**config.mk**
```make
export PLATFORM = asap7
export DESIGN_NAME = piccolo80_key_sched
export DESIGN_NICKNAME = d
export VERILOG_FILES = /design/src/rtl/piccolo80_key_sched.sv
export SDC_FILE = /design/constraint.sdc
export NUM_CORES = 1
export LEC_CHECK = 0
export BUFFER_PORTS_ARGS = -buffer_cell BUFx4_ASAP7_75t_R
export CAP_MARGIN = 20
export CORE_MARGIN = 1
export CORE_UTILIZATION = 40
export CORNER = TC
export CTS_BUF_LIST = BUFx16f_ASAP7_75t_R
export CTS_CLUSTER_SIZE = 10
export DETAILED_ROUTE_END_ITERATION = 7
export PLACE_DENSITY = 0.66
export SYNTH_ARGS = -nofsm -noshare
export SYNTH_HDL_FRONTEND = slang
export SYNTH_SLANG_ARGS = --single-unit
```
**constraint.sdc**
```tcl
# times in ps, capacitances in fF
create_clock -name clk -period 290 [get_ports clk]
set_clock_uncertainty 5 [all_clocks]
set_input_delay 58 -clock clk [delete_from_list [all_inputs] [get_ports clk]]
set_output_delay 58 -clock clk [all_outputs]
set_load 1 [all_outputs]
```
**src/rtl/piccolo80_key_sched.sv**
```systemverilog
// Piccolo-80 sequential key schedule: whitening keys per load, one round-key
// pair per round streamed to the iterative core on advance.
module piccolo80_key_sched #(
    parameter int unsigned NROUNDS = 25,
    parameter logic [31:0] CON_XOR = 32'h0F1E2D3C
) (
    input  logic        clk,
    input  logic        reset,
    input  logic        key_load,
    input  logic [79:0] key_in,
    input  logic        advance,
    output logic [63:0] wk,
    output logic [31:0] rk,
    output logic [4:0]  round_idx,
    output logic        rk_valid,
    output logic        last,
    output logic        done
);

    localparam int unsigned KW = 80;
    localparam int unsigned RW = 32;
    localparam int unsigned IW = 5;
    localparam int unsigned MW = 3;

    typedef enum logic {IDLE, RUN} state_t;

    state_t          state;
    logic [KW-1:0]   key_q;
    logic [MW-1:0]   mod5;
    logic [IW-1:0]   idx_nxt;
    logic [MW-1:0]   m_nxt;

    // Round key for round idx; m is idx mod 5, tracked incrementally by the caller.
    function automatic logic [RW-1:0] round_key(input logic [KW-1:0] k,
                                                input logic [IW-1:0] idx,
                                                input logic [MW-1:0] m);
        logic [4:0]    c;
        logic [RW-1:0] con;
        logic [RW-1:0] sel;
        c   = idx + 5'd1;
        con = {c, 5'b0, c, 2'b00, c, 5'b0, c} ^ CON_XOR;
        case (m)
            3'd0, 3'd2: sel = k[47:16];              // {k2,k3}
            3'd1, 3'd4: sel = k[79:48];              // {k0,k1}
            default:    sel = {k[15:0], k[15:0]};    // {k4,k4}
        endcase
        return con ^ sel;
    endfunction

    // Next round index and wrapping mod-5 counter, no divider involved.
    always_comb begin
        idx_nxt = round_idx + IW'(1);
        m_nxt   = (mod5 == MW'(4)) ? '0 : mod5 + MW'(1);
    end

    // Schedule FSM: key capture, per-round advance, end-of-schedule done pulse.
    always_ff @(posedge clk) begin
        if (reset) begin
            state     <= IDLE;
            key_q     <= '0;
            mod5      <= '0;
            wk        <= '0;
            rk        <= '0;
            round_idx <= '0;
            rk_valid  <= 1'b0;
            last      <= 1'b0;
            done      <= 1'b0;
        end else begin
            done <= 1'b0;
            if (key_load) begin
                state     <= RUN;
                key_q     <= key_in;
                wk        <= {key_in[79:72], key_in[55:48],
                              key_in[63:56], key_in[71:64],
                              key_in[15:8],  key_in[23:16],
                              key_in[31:24], key_in[7:0]};
                rk        <= round_key(key_in, '0, '0);
                round_idx <= '0;
                mod5      <= '0;
                rk_valid  <= 1'b1;
                last      <= (NROUNDS == 1);
            end else if (state == RUN && advance) begin
                if (last) begin
                    state    <= IDLE;
                    rk_valid <= 1'b0;
                    last     <= 1'b0;
                    done     <= 1'b1;
                end else begin
                    round_idx <= idx_nxt;
                    mod5      <= m_nxt;
                    rk        <= round_key(key_q, idx_nxt, m_nxt);
                    last      <= (idx_nxt == IW'(NROUNDS - 1));
                end
            end
        end
    end

endmodule

```
==> impl_metrics.prom, run 1 <==
# TYPE chip_impl_metric gauge
chip_impl_info{name="cts_tree",value="built"} 1
chip_impl_metric{name="floorplan.initialDensity",unit=""} 0.406
chip_impl_metric{name="worst-slew-pin-transition",unit="ps"} 142
chip_impl_info{name="rsz0062_at_grt",value="false"} 1
chip_impl_metric{name="final-instance-count-excl-fill",unit=""} 1083
chip_impl_info{name="end_kind",value="register"} 1
chip_impl_info{name="min_delay_worst_endpoint",value="wk[38]"} 1
chip_impl_metric{name="gr-usage-all-layers",unit=""} 0.0935
chip_impl_metric{name="clkSlewWorstSetupHoldPaths",unit="ps"} 13
chip_impl_info{name="worstReg2RegEnd",value="rk[10]"} 1
chip_impl_metric{name="hold_violations",unit=""} 0
chip_impl_metric{name="max_clock_freq",unit="MHz"} 3560
chip_impl_metric{name="irDropWorstVdd",unit="mV"} 6.81
chip_impl_metric{name="final_min_period_over_clock_period",unit=""} 0.970
chip_impl_metric{name="r2r_setup_slack",unit="ps"} 9
chip_impl_metric{name="h-tree-depth",unit=""} 4
chip_impl_info{name="worst_setup_path_startpoint",value="mod5[0]"} 1
chip_impl_metric{name="max_slew_margin",unit=""} 0.555
chip_impl_metric{name="die-width",unit="microns"} 17.9
chip_impl_metric{name="layout_setup_ws",unit="ps"} 8.84
chip_impl_metric{name="clockBufferDepth",unit=""} 2
chip_impl_info{name="crit_path_cell_trace",value="XNOR2x1, BUFx6f, OA211x2, AO221x1, AO221x1, OA211x2"} 1
chip_impl_metric{name="crit_required",unit="ps"} 335
chip_impl_metric{name="synth_largest_type_area_fraction",unit=""} 0.356
chip_impl_metric{name="design.final.nets",unit=""} 1038
chip_impl_info{name="min-delay-start",value="key_in[70]"} 1
chip_impl_metric{name="total_leakage_power",unit="nW"} 122
chip_impl_info{name="critical_path_class",value="reg2reg"} 1
chip_impl_metric{name="cts_buffers",unit=""} 17
chip_impl_metric{name="total_wirelength",unit="microns"} 2500
chip_impl_metric{name="synth_cell_area",unit="sq um"} 101
chip_impl_metric{name="ys_seq_elements",unit=""} 123
chip_impl_metric{name="sequential_cell_area",unit="sq um"} 35.9
chip_impl_metric{name="min_period",unit="ps"} 281
chip_impl_info{name="status",value="finished clean"} 1
chip_impl_metric{name="route.antenna.remaining_nets",unit=""} 0
chip_impl_metric{name="fillCellCount",unit=""} 1235
chip_impl_metric{name="syn_area_per_cell",unit="sq um"} 0.121
chip_impl_metric{name="multiInputGateArea",unit="sq um"} 50.2
chip_impl_metric{name="finalPower",unit="W"} 0.00157
chip_impl_metric{name="placed_cells_incl_taps",unit=""} 1049
chip_impl_info{name="synth.top_cells.by_area",value="DFFHQNx1_ASAP7_75t_R (36%), OA211x2_ASAP7_75t_R (10%), BUFx2_ASAP7_75t_R (8.4%)"} 1
chip_impl_info{name="startpoint_type",value="register"} 1
chip_impl_metric{name="vias_in_the_first_global_route",unit=""} 6946
chip_impl_metric{name="synthCells",unit=""} 832
chip_impl_metric{name="postCtsResizedCells",unit=""} 0
chip_impl_metric{name="postSynthNetCount",unit=""} 916
chip_impl_metric{name="slowest_delay",unit="ps"} 61
chip_impl_metric{name="detail_route.vias_per_cell",unit=""} 7.06
chip_impl_metric{name="place.port_buffers",unit=""} 187
chip_impl_metric{name="core",unit="sq um"} 248
chip_impl_metric{name="ys_seq_area_frac",unit=""} 0.356
chip_impl_info{name="crit_path_top_delay_cell",value="DFFHQNx1_ASAP7_75t_R"} 1
chip_impl_metric{name="worstSkewPairLatency",unit="ps"} 64
chip_impl_metric{name="synth.yosys.warnings",unit=""} 1
chip_impl_metric{name="grt.overflow.total",unit=""} 0
chip_impl_metric{name="crit_arrival",unit="ps"} 326
chip_impl_metric{name="clock_sinks",unit=""} 123
chip_impl_metric{name="iter_0_drt_violations",unit=""} 189
chip_impl_metric{name="wl_per_cell",unit="microns"} 2.31
chip_impl_metric{name="max_cap_viol_count",unit=""} 0
chip_impl_metric{name="maximum_number_of_pins_on_one_net_before_global_route_repair",unit=""} 69
chip_impl_metric{name="max_fanout_on_critical_path",unit=""} 17
chip_impl_info{name="worst_hold_path_type",value="in2reg"} 1
chip_impl_metric{name="dp_slack",unit="ps"} 10.9
chip_impl_metric{name="hpwl",unit="microns"} 1910
chip_impl_metric{name="drc",unit=""} 0
chip_impl_metric{name="antennaDiodeCount",unit=""} 0
chip_impl_metric{name="die-height",unit="microns"} 17.9
chip_impl_info{name="cell_taking_the_most_area_after_synthesis",value="DFFHQNx1_ASAP7_75t_R"} 1
chip_impl_metric{name="timing.setup.tns",unit="ps"} 0
chip_impl_metric{name="grt_pass1_wl",unit="microns"} 3750
chip_impl_metric{name="power_density",unit="nW/um^2"} 12400
chip_impl_metric{name="post_synth_num_cell_types",unit=""} 34
chip_impl_metric{name="drive_above_1_share",unit=""} 0.490
chip_impl_metric{name="timing.final.max_slew_violations",unit=""} 0
chip_impl_metric{name="dr.pass1.iters",unit=""} 4
chip_impl_metric{name="floorplan.rows",unit=""} 58
chip_impl_metric{name="hold_depth",unit=""} 3
chip_impl_metric{name="place_congestion",unit=""} 0.567
chip_impl_info{name="rr_startpoint",value="mod5[0]"} 1
chip_impl_metric{name="die_area",unit="sq um"} 319
chip_impl_metric{name="setup_violations",unit=""} 0
chip_impl_metric{name="num_vias",unit=""} 7651
chip_impl_metric{name="i_o_pins",unit=""} 188
chip_impl_metric{name="timing.reg2reg.worst_path_depth",unit=""} 6
chip_impl_info{name="root_buffer",value="BUFx16f_ASAP7_75t_R"} 1
chip_impl_metric{name="signed_area_change_from_the_synthesized_netlist_to_the_final_layout",unit="%"} 25.7
[power breakdown]
group | internal, W | leakage (nW) | switching [W]
Sequential | 0.000540 | 27.8 | 0.0000326
Clock | 0.000454 | 11.1 | 0.000291
Combinational | 0.000153 | 82.9 | 0.000101
Total | 0.00115 | 122 | 0.000424
[cell type report]
class                   instances  share of cell area
repair buffers                228               0.186
clock inverters                14              0.0202
inverters                     119              0.0416
multi-input cells             465               0.397
clock buffers                  18              0.0456
well taps                     116              0.0267
flip-flops and latches        123               0.284
[layout by cell type, fill, tap and decap left out, drive strengths merged, types with 3 or more instances in the layout]
master     n
BUF      246
INV      128
DFFHQN   123
OA211     87
NAND2     76
OA21      37
OR2       35
AO21      33
AND2      28
OAI21     21
OR3       20
NOR2      19
AO221     19
AND3      15
XNOR2     13
AO32      12
AOI21      8
AOI22      6
AOI221     6
OA222      5
CKINVDC    5
OA31       4
OR4        4
AO22       4
NOR3       3
[synth_stat cells (all sizes together)]
library cell  instances
BUF                 125
OR2                  35
AOI211                2
AOI221                6
NOR2                 19
AND4                  2
INV                 119
AO221                19
NAND2                76
NOR3                  3
AO21                 33
OA211                87
XOR2                  2
OR4                   4
AO222                 2
OA21                 37
AOI21                 8
XNOR2                13
DFFHQN              123
OR3                  20
AO32                 12
OA22                  2
OAI21                21
AND2                 28
OA222                 5
AOI22                 6
OA31                  4
AND3                 15
AO22                  4
[worst max path at each step]
stage / to / slack (ps)
6_report: rk[10] / 9
3_3_place_gp: rk[12] / 13
3_5_place_dp: round_idx[3] / 11
4_1_cts: rk[10] / 5
2_1_floorplan: rk[24] / 20
5_1_grt: rk[18] / 0.5
[sequential cells by signal, indices dropped and copies added, names as in the netlist]
signal and cells:
key_q 17, round_idx 5, last 1, state 1, mod5 3, rk 32, wk 63, done 1
[cell families (layout without fill, tap and decap cells)]
logic type / after synthesis / count (layout) / synth area share
XOR/XNOR: 15 / 15 / 0.0245
AND/OR/NAND/NOR: 202 / 202 / 0.179
flip-flops: 123 / 123 / 0.356
AO/OA/AOI/OAI: 248 / 248 / 0.295
buffers and inverters: 244 / 379 / 0.145
[worst max-delay path, delay by kind of cell, from the launching register on]
family | cells | cell delay (ps)
compound gates | 4 | 136
xor+xnor | 1 | 33
buf+inv | 1 | 28
flops | 1 | 61
[metal layers]
layer | global-route usage | routed length (microns)
M2 | 0.241 | 1110
M3 | 0.158 | 1050
M4 | 0.0360 | 246
M5 | 0.0289 | 96
M6 | 0 | 0
M7 | 0 | 0
[stage by stage]
| stage | hold slack (ps) | utilization | cell area [sq um] |
|---|---|---|---|
| 5_1_grt | 21.3 | 0.511 | 126 |
| 3_3_place_gp | 50.6 | 0.476 | 118 |
| 4_1_cts | 21.8 | 0.510 | 126 |
| 3_5_place_dp | 51.4 | 0.476 | 118 |
| 2_1_floorplan | 48.0 | - | 101 |
| 6_report | 24.2 | 0.511 | 126 |
[repair_timing]
action                                 4_1_cts  5_1_grt
hold buffers                                 0        0
setup endpoints to repair                    0        3
setup buffers                                0        2
endpoints found under the hold margin        0        0
Power figures use the tool's default switching activity.
==> inputs of run 2 (changes only) <==
--- a/config.mk
+++ b/config.mk
@@ -14,6 +14,7 @@
 export CTS_CLUSTER_SIZE = 10
 export DETAILED_ROUTE_END_ITERATION = 7
 export PLACE_DENSITY = 0.66
+export REMOVE_ABC_BUFFERS = 1
 export SYNTH_ARGS = -nofsm -noshare
 export SYNTH_HDL_FRONTEND = slang
 export SYNTH_SLANG_ARGS = --single-unit
==> run 2 against run 1 <==
Non-clock buffer count shrank 6. Sequential power is essentially flat. Wire length is 2.2% lower. Critical path depth down 1. Design area fell by 1.5%. Sequential share of layout area is 0.42 points higher. Die area stayed put. Core utilization down 0.75 points. Clock power shrank 3.9%. Register-to-register slack about the same. Count of clock-buffer cells in the layout up 1. Worst hold slack got worse by 0.26 ps. Largest cell class unchanged.
==> impl_metrics.prom, run 2 (synthesized netlist as in run 1, its figures left out) <==
# TYPE chip_impl_metric gauge
chip_impl_metric{name="worstSkewPairLatency",unit="ps"} 60
chip_impl_info{name="startpoint_type",value="register"} 1
chip_impl_metric{name="drive_above_1_share",unit=""} 0.486
chip_impl_metric{name="die-height",unit="microns"} 17.9
chip_impl_info{name="status",value="finished clean"} 1
chip_impl_metric{name="hold_violations",unit=""} 0
chip_impl_metric{name="clkSlewWorstSetupHoldPaths",unit="ps"} 12
chip_impl_metric{name="routedLengthm2",unit="microns"} 971
chip_impl_info{name="largestRegisters",value="wk (63), rk (32), key_q (17)"} 1
chip_impl_metric{name="crit_required",unit="ps"} 323
chip_impl_metric{name="final-instance-count-excl-fill",unit=""} 1077
chip_impl_metric{name="h-tree-depth",unit=""} 4
chip_impl_metric{name="floorplan.initialDensity",unit=""} 0.406
chip_impl_metric{name="max_cap_viol_count",unit=""} 0
chip_impl_metric{name="clockBufferDepth",unit=""} 2
chip_impl_info{name="top_register",value="wk"} 1
chip_impl_info{name="rsz0062_at_grt",value="false"} 1
chip_impl_metric{name="die_area",unit="sq um"} 319
chip_impl_metric{name="cts_buffers",unit=""} 17
chip_impl_info{name="rr_startpoint",value="mod5[0]"} 1
chip_impl_metric{name="dr.pass1.iters",unit=""} 4
chip_impl_metric{name="total_leakage_power",unit="nW"} 120
chip_impl_info{name="end_kind",value="register"} 1
chip_impl_metric{name="hpwl",unit="microns"} 1790
chip_impl_metric{name="signed_area_change_from_the_synthesized_netlist_to_the_final_layout",unit="%"} 23.8
chip_impl_metric{name="gr-usage-all-layers",unit=""} 0.0929
chip_impl_metric{name="placed_cells_incl_taps",unit=""} 1045
chip_impl_metric{name="design.final.nets",unit=""} 1032
chip_impl_metric{name="min_period",unit="ps"} 280
chip_impl_metric{name="clock_sinks",unit=""} 123
chip_impl_info{name="critical_path_class",value="reg2reg"} 1
chip_impl_info{name="layout_common_cells",value="BUFx4_ASAP7_75t_R (187), DFFHQNx1_ASAP7_75t_R (123), INVx1_ASAP7_75t_R (118)"} 1
chip_impl_metric{name="floorplan.rows",unit=""} 58
chip_impl_info{name="crit_path_top_delay_cell",value="XNOR2x2_ASAP7_75t_R"} 1
chip_impl_metric{name="place.port_buffers",unit=""} 187
chip_impl_metric{name="irDropWorstVdd",unit="mV"} 6.26
chip_impl_metric{name="antennaDiodeCount",unit=""} 0
chip_impl_metric{name="m3_length",unit="microns"} 1100
chip_impl_metric{name="slowest_delay",unit="ps"} 60
chip_impl_metric{name="route.m4.wl",unit="microns"} 276
chip_impl_info{name="root_buffer",value="BUFx16f_ASAP7_75t_R"} 1
chip_impl_info{name="crit_path_cell_trace",value="XNOR2x2, BUFx3, OR4x1, OA211x2, AOI221x1"} 1
chip_impl_info{name="layout.cells.most_common",value="BUFx4_ASAP7_75t_R"} 1
chip_impl_metric{name="total_wirelength",unit="microns"} 2440
chip_impl_metric{name="timing.reg2reg.worst_path_depth",unit=""} 5
chip_impl_metric{name="grt.overflow.total",unit=""} 0
chip_impl_metric{name="die-width",unit="microns"} 17.9
chip_impl_metric{name="max_clock_freq",unit="MHz"} 3570
chip_impl_metric{name="fillCellCount",unit=""} 1328
chip_impl_metric{name="route.antenna.remaining_nets",unit=""} 0
chip_impl_metric{name="timing.final.max_slew_violations",unit=""} 0
chip_impl_metric{name="iter_0_drt_violations",unit=""} 151
chip_impl_metric{name="final_min_period_over_clock_period",unit=""} 0.965
chip_impl_metric{name="largest_reg_flops",unit=""} 63
chip_impl_metric{name="max_fanout_on_critical_path",unit=""} 15
chip_impl_metric{name="timing.setup.tns",unit="ps"} 0
chip_impl_metric{name="hold_depth",unit=""} 3
chip_impl_info{name="cts_tree",value="built"} 1
chip_impl_info{name="min_delay_worst_endpoint",value="wk[38]"} 1
chip_impl_metric{name="num_vias",unit=""} 7663
chip_impl_metric{name="crit_arrival",unit="ps"} 313
chip_impl_metric{name="worst-slew-pin-transition",unit="ps"} 96.3
chip_impl_info{name="worstReg2RegEnd",value="rk[22]"} 1
chip_impl_metric{name="setup_violations",unit=""} 0
chip_impl_metric{name="place_congestion",unit=""} 0.560
chip_impl_metric{name="drc",unit=""} 0
chip_impl_metric{name="worst-path-buf-inv",unit=""} 1
chip_impl_metric{name="i_o_pins",unit=""} 188
chip_impl_metric{name="grt_pass1_wl",unit="microns"} 3770
chip_impl_metric{name="max_slew_margin",unit=""} 0.699
chip_impl_metric{name="vias_in_the_first_global_route",unit=""} 7101
chip_impl_metric{name="maximum_number_of_pins_on_one_net_before_global_route_repair",unit=""} 80
chip_impl_info{name="path_delay_family",value="XOR/XNOR gates"} 1
chip_impl_info{name="top_layer_used",value="M5"} 1
chip_impl_info{name="worst_hold_path_type",value="in2reg"} 1
chip_impl_info{name="min-delay-start",value="key_in[70]"} 1
chip_impl_metric{name="detail_route.vias_per_cell",unit=""} 7.12
chip_impl_metric{name="wl_per_cell",unit="microns"} 2.27
chip_impl_metric{name="core",unit="sq um"} 248
chip_impl_metric{name="cts_hold_buffers",unit=""} 0
chip_impl_metric{name="r2r_setup_slack",unit="ps"} 10
chip_impl_metric{name="power_density",unit="nW/um^2"} 12400
[run 2: worst max-delay path by stage]
stage / slack, ps / endpoint / from / cells after the start
2_1_floorplan: -411 / rk[22] / key_load / 4
3_3_place_gp: 9 / rk[10] / mod5[1] / 5
3_5_place_dp: 3 / rk[13] / mod5[0] / 5
4_1_cts: 0.2 / rk[17] / mod5[1] / 5
5_1_grt: 0.5 / rk[22] / mod5[0] / 5
6_report: 10 / rk[22] / mod5[0] / 5
[run 2: worst min-delay path: cells and delay by family]
family | cells | cell delay (ps)
AOI/OAI and AO/OA | 1 | 9
buffers and inverters | 1 | 22
and+or+nand+nor | 1 | 11
[run 2: area by class of cell]
class	instances	area, sq um	share of cell area
Clock inverter	13	0.889	0.00714
Clock buffer	19	6.09	0.0489
Inverter	119	5.28	0.0423
Timing Repair Buffer	222	23.0	0.184
Tap cell	116	3.38	0.0271
Multi-Input combinational cell	465	50.2	0.402
Sequential cell	123	35.9	0.288
[run 2: stage by stage]
step                utilization  hold slack, ps  total power [W]  cell area [sq um]  setup slack, ps
floorplan                     -            47.7         0.000727               91.3             -411
global placement          0.475            50.5         0.000835                118             8.61
detailed placement        0.475            50.9         0.000836                118             3.12
CTS                       0.503            21.0          0.00155                125            0.151
global route              0.503            20.7          0.00158                125            0.503
finish                    0.503            23.9          0.00154                125             10.0
[run 2: power by group]
| group | internal [W] | leakage, nW | total (W) | switching, W |
|---|---|---|---|---|
| Sequential | 0.000541 | 27.8 | 0.000570 | 0.0000286 |
| Clock | 0.000461 | 10.6 | 0.000716 | 0.000256 |
| Combinational | 0.000153 | 81.5 | 0.000254 | 0.000101 |
| Total | 0.00115 | 120 | 0.00154 | 0.000386 |
[run 2: repair_timing]
action,4_1_cts,5_1_grt
endpoints found under the setup margin,0,18
gates resized for setup,0,1
setup buffers,0,0
[run 2: metal layers]
| metal | track usage | up-vias |
|---|---|---|
| M7 | 0 | - |
| M6 | 0 | 0 |
| M5 | 0.0297 | 0 |
| M4 | 0.0407 | 111 |
| M3 | 0.172 | 496 |
| M2 | 0.216 | 4067 |
| M1 | - | 2989 |
==> inputs of run 3 (changes only) <==
--- a/config.mk
+++ b/config.mk
@@ -7,6 +7,7 @@
 export LEC_CHECK = 0
 export BUFFER_PORTS_ARGS = -buffer_cell BUFx4_ASAP7_75t_R
 export CAP_MARGIN = 20
+export CORE_ASPECT_RATIO = 2
 export CORE_MARGIN = 1
 export CORE_UTILIZATION = 40
 export CORNER = TC
==> run 3 against run 2 <==
Via count shrank 0.84%. Worst setup slack lost 5.5 ps. Global-route usage grew 0.27 points. Cell count grew 5.0%. Non-clock buffer count grew 6. Critical endpoint is now rk[10]. Largest cell class unchanged.
==> impl_metrics.prom, run 3 (synthesized netlist as in run 1, its figures left out) <==
# TYPE chip_impl_metric gauge
chip_impl_info{name="status",value="finished clean"} 1
chip_impl_info{name="largestRegisters",value="wk (63), rk (32), key_q (17)"} 1
chip_impl_info{name="end_kind",value="register"} 1
chip_impl_metric{name="cts_buffers",unit=""} 17
chip_impl_metric{name="r2r_setup_slack",unit="ps"} 5
chip_impl_metric{name="iter_0_drt_violations",unit=""} 182
chip_impl_metric{name="i_o_pins",unit=""} 188
chip_impl_metric{name="timing.reg2reg.worst_path_depth",unit=""} 6
chip_impl_info{name="layout_common_cells",value="BUFx4_ASAP7_75t_R (187), DFFHQNx1_ASAP7_75t_R (123), INVx1_ASAP7_75t_R (115)"} 1
chip_impl_metric{name="worstSkewPairLatency",unit="ps"} 62
chip_impl_metric{name="max_fanout_on_critical_path",unit=""} 8
chip_impl_metric{name="timing.setup.tns",unit="ps"} 0
chip_impl_info{name="rsz0062_at_grt",value="false"} 1
chip_impl_metric{name="die-width",unit="microns"} 13.2
chip_impl_metric{name="crit_arrival",unit="ps"} 330
chip_impl_metric{name="antennaDiodeCount",unit=""} 0
chip_impl_metric{name="largest_reg_flops",unit=""} 63
chip_impl_info{name="critical_path_class",value="reg2reg"} 1
chip_impl_metric{name="num_vias",unit=""} 7599
chip_impl_metric{name="setup_violations",unit=""} 0
chip_impl_metric{name="max_clock_freq",unit="MHz"} 3500
chip_impl_info{name="crit_path_end",value="rk[10]"} 1
chip_impl_metric{name="postCtsSetupBuffers",unit=""} 0
chip_impl_metric{name="cell_internal_pwr",unit="W"} 0.00115
chip_impl_metric{name="route.antenna.remaining_nets",unit=""} 0
chip_impl_metric{name="hold_depth",unit=""} 3
chip_impl_info{name="startpoint_type",value="register"} 1
chip_impl_metric{name="vias_in_the_first_global_route",unit=""} 7143
chip_impl_info{name="worstReg2RegEnd",value="rk[10]"} 1
chip_impl_metric{name="die-height",unit="microns"} 24.4
chip_impl_metric{name="irDropWorstVdd",unit="mV"} 7.62
chip_impl_metric{name="power_density",unit="nW/um^2"} 12100
chip_impl_metric{name="switching_share",unit=""} 0.249
chip_impl_metric{name="h-tree-depth",unit=""} 4
chip_impl_metric{name="total_leakage_power",unit="nW"} 121
chip_impl_metric{name="comb_power_share",unit=""} 0.166
chip_impl_metric{name="dr.pass1.iters",unit=""} 4
chip_impl_metric{name="final_min_period_over_clock_period",unit=""} 0.984
chip_impl_metric{name="floorplan.rows",unit=""} 82
chip_impl_info{name="rr_startpoint",value="mod5[1]"} 1
chip_impl_metric{name="wl_per_cell",unit="microns"} 2.24
chip_impl_metric{name="power_frac_seq",unit=""} 0.371
chip_impl_metric{name="worst-slew-pin-transition",unit="ps"} 116
chip_impl_info{name="cts_tree",value="built"} 1
chip_impl_metric{name="switching_power",unit="W"} 0.000383
chip_impl_metric{name="hold_violations",unit=""} 0
chip_impl_metric{name="detail_route.vias_per_cell",unit=""} 6.72
chip_impl_info{name="layout.cells.most_common",value="BUFx4_ASAP7_75t_R"} 1
chip_impl_metric{name="max_slew_margin",unit=""} 0.638
chip_impl_info{name="worst_hold_path_type",value="in2reg"} 1
chip_impl_metric{name="clockBufferDepth",unit=""} 2
chip_impl_metric{name="cts_hold_buffers",unit=""} 0
chip_impl_metric{name="grt_pass1_wl",unit="microns"} 3820
chip_impl_metric{name="signed_area_change_from_the_synthesized_netlist_to_the_final_layout",unit="%"} 25.6
chip_impl_info{name="worst_setup_path_startpoint",value="mod5[1]"} 1
chip_impl_metric{name="total_wirelength",unit="microns"} 2530
chip_impl_metric{name="max_cap_viol_count",unit=""} 0
chip_impl_metric{name="power.clock.fraction",unit=""} 0.463
chip_impl_metric{name="gr-usage-all-layers",unit=""} 0.0956
chip_impl_metric{name="drive_above_1_share",unit=""} 0.491
chip_impl_metric{name="design.final.nets",unit=""} 1038
chip_impl_metric{name="clkSlewWorstSetupHoldPaths",unit="ps"} 11
chip_impl_metric{name="drc",unit=""} 0
chip_impl_metric{name="core",unit="sq um"} 247
chip_impl_metric{name="crit_required",unit="ps"} 334
chip_impl_info{name="top_register",value="wk"} 1
chip_impl_metric{name="clock_sinks",unit=""} 123
chip_impl_info{name="min-delay-start",value="key_in[70]"} 1
chip_impl_metric{name="postCtsResizedCells",unit=""} 0
chip_impl_metric{name="fillCellCount",unit=""} 1318
chip_impl_metric{name="timing.final.max_slew_violations",unit=""} 0
chip_impl_metric{name="maximum_number_of_pins_on_one_net_before_global_route_repair",unit=""} 64
chip_impl_metric{name="min_period",unit="ps"} 285
chip_impl_metric{name="grt.overflow.total",unit=""} 0
chip_impl_metric{name="place_congestion",unit=""} 0.553
chip_impl_info{name="root_buffer",value="BUFx16f_ASAP7_75t_R"} 1
chip_impl_metric{name="layout.core_utilization",unit=""} 0.511
chip_impl_metric{name="hpwl",unit="microns"} 1960
chip_impl_metric{name="floorplan.initialDensity",unit=""} 0.407
chip_impl_metric{name="place.port_buffers",unit=""} 187
chip_impl_metric{name="die_area",unit="sq um"} 323
run 3: cell types whose count changed in the layout (fill, tap and decap cells not counted), moves of 2 or more:
cell	before	now
INVx2_ASAP7_75t_R	7	10
INVx1_ASAP7_75t_R	118	115
BUFx3_ASAP7_75t_R	26	31
BUFx10_ASAP7_75t_R	0	2
run 3: cell type report:
cell class	instances	area, sq um	share of cell area
multi-input cells	465	50.2	0.397
clock inverters	13	0.875	0.00692
inverters	119	5.29	0.0419
clock buffers	19	6.09	0.0482
well taps	164	4.78	0.0378
repair buffers	228	23.4	0.185
flip-flops and latches	123	35.9	0.284
run 3: worst min-delay path by stage:
stage / end / slack [ps]
final: wk[38] / 22
after global routing: wk[38] / 23
after CTS: wk[38] / 18
after detailed placement: wk[22] / 51
after global placement: wk[22] / 50
after floorplan: key_q[38] / 48
run 3: worst max-delay path, stage by stage (launching register included):
cell and delay, ps:
DFFHQNx1_ASAP7_75t_R 61, XNOR2x1_ASAP7_75t_R 35, BUFx3_ASAP7_75t_R 31, OA211x2_ASAP7_75t_R 42, AO221x1_ASAP7_75t_R 31, AO221x1_ASAP7_75t_R 30, OA211x2_ASAP7_75t_R 35
run 3: per-layer routing:
layer,track usage,wire length [microns],vias up
M4,0.0442,252,109
M1,-,-,2998
M5,0.0344,120,0
M3,0.207,1300,419
M7,0,0,-
M2,0.179,854,4073
M6,0,0,0
run 3: power groups by stage:
| stage | Clock [W] | Combinational (W) | Sequential (W) |
|---|---|---|---|
| after floorplan | 0 | 0.000150 | 0.000577 |
| after global placement | 0 | 0.000255 | 0.000582 |
| after detailed placement | 0 | 0.000256 | 0.000582 |
| after CTS | 0.000717 | 0.000257 | 0.000571 |
| after global routing | 0.000732 | 0.000268 | 0.000573 |
| final | 0.000711 | 0.000255 | 0.000570 |
run 3: metrics by stage:
stage | total power, W | worst slack (ps) | hold WS, ps | area [sq um] | std cells
floorplan | 0.000727 | -411 | 47.7 | 91.3 | 707
global placement | 0.000837 | 12.6 | 50.4 | 119 | 1099
detailed placement | 0.000839 | 10.2 | 51.1 | 119 | 1099
CTS | 0.00154 | 3.29 | 17.9 | 126 | 1131
global route | 0.00157 | 0.0525 | 22.7 | 126 | 1131
finish | 0.00154 | 4.50 | 22.0 | 126 | 1131
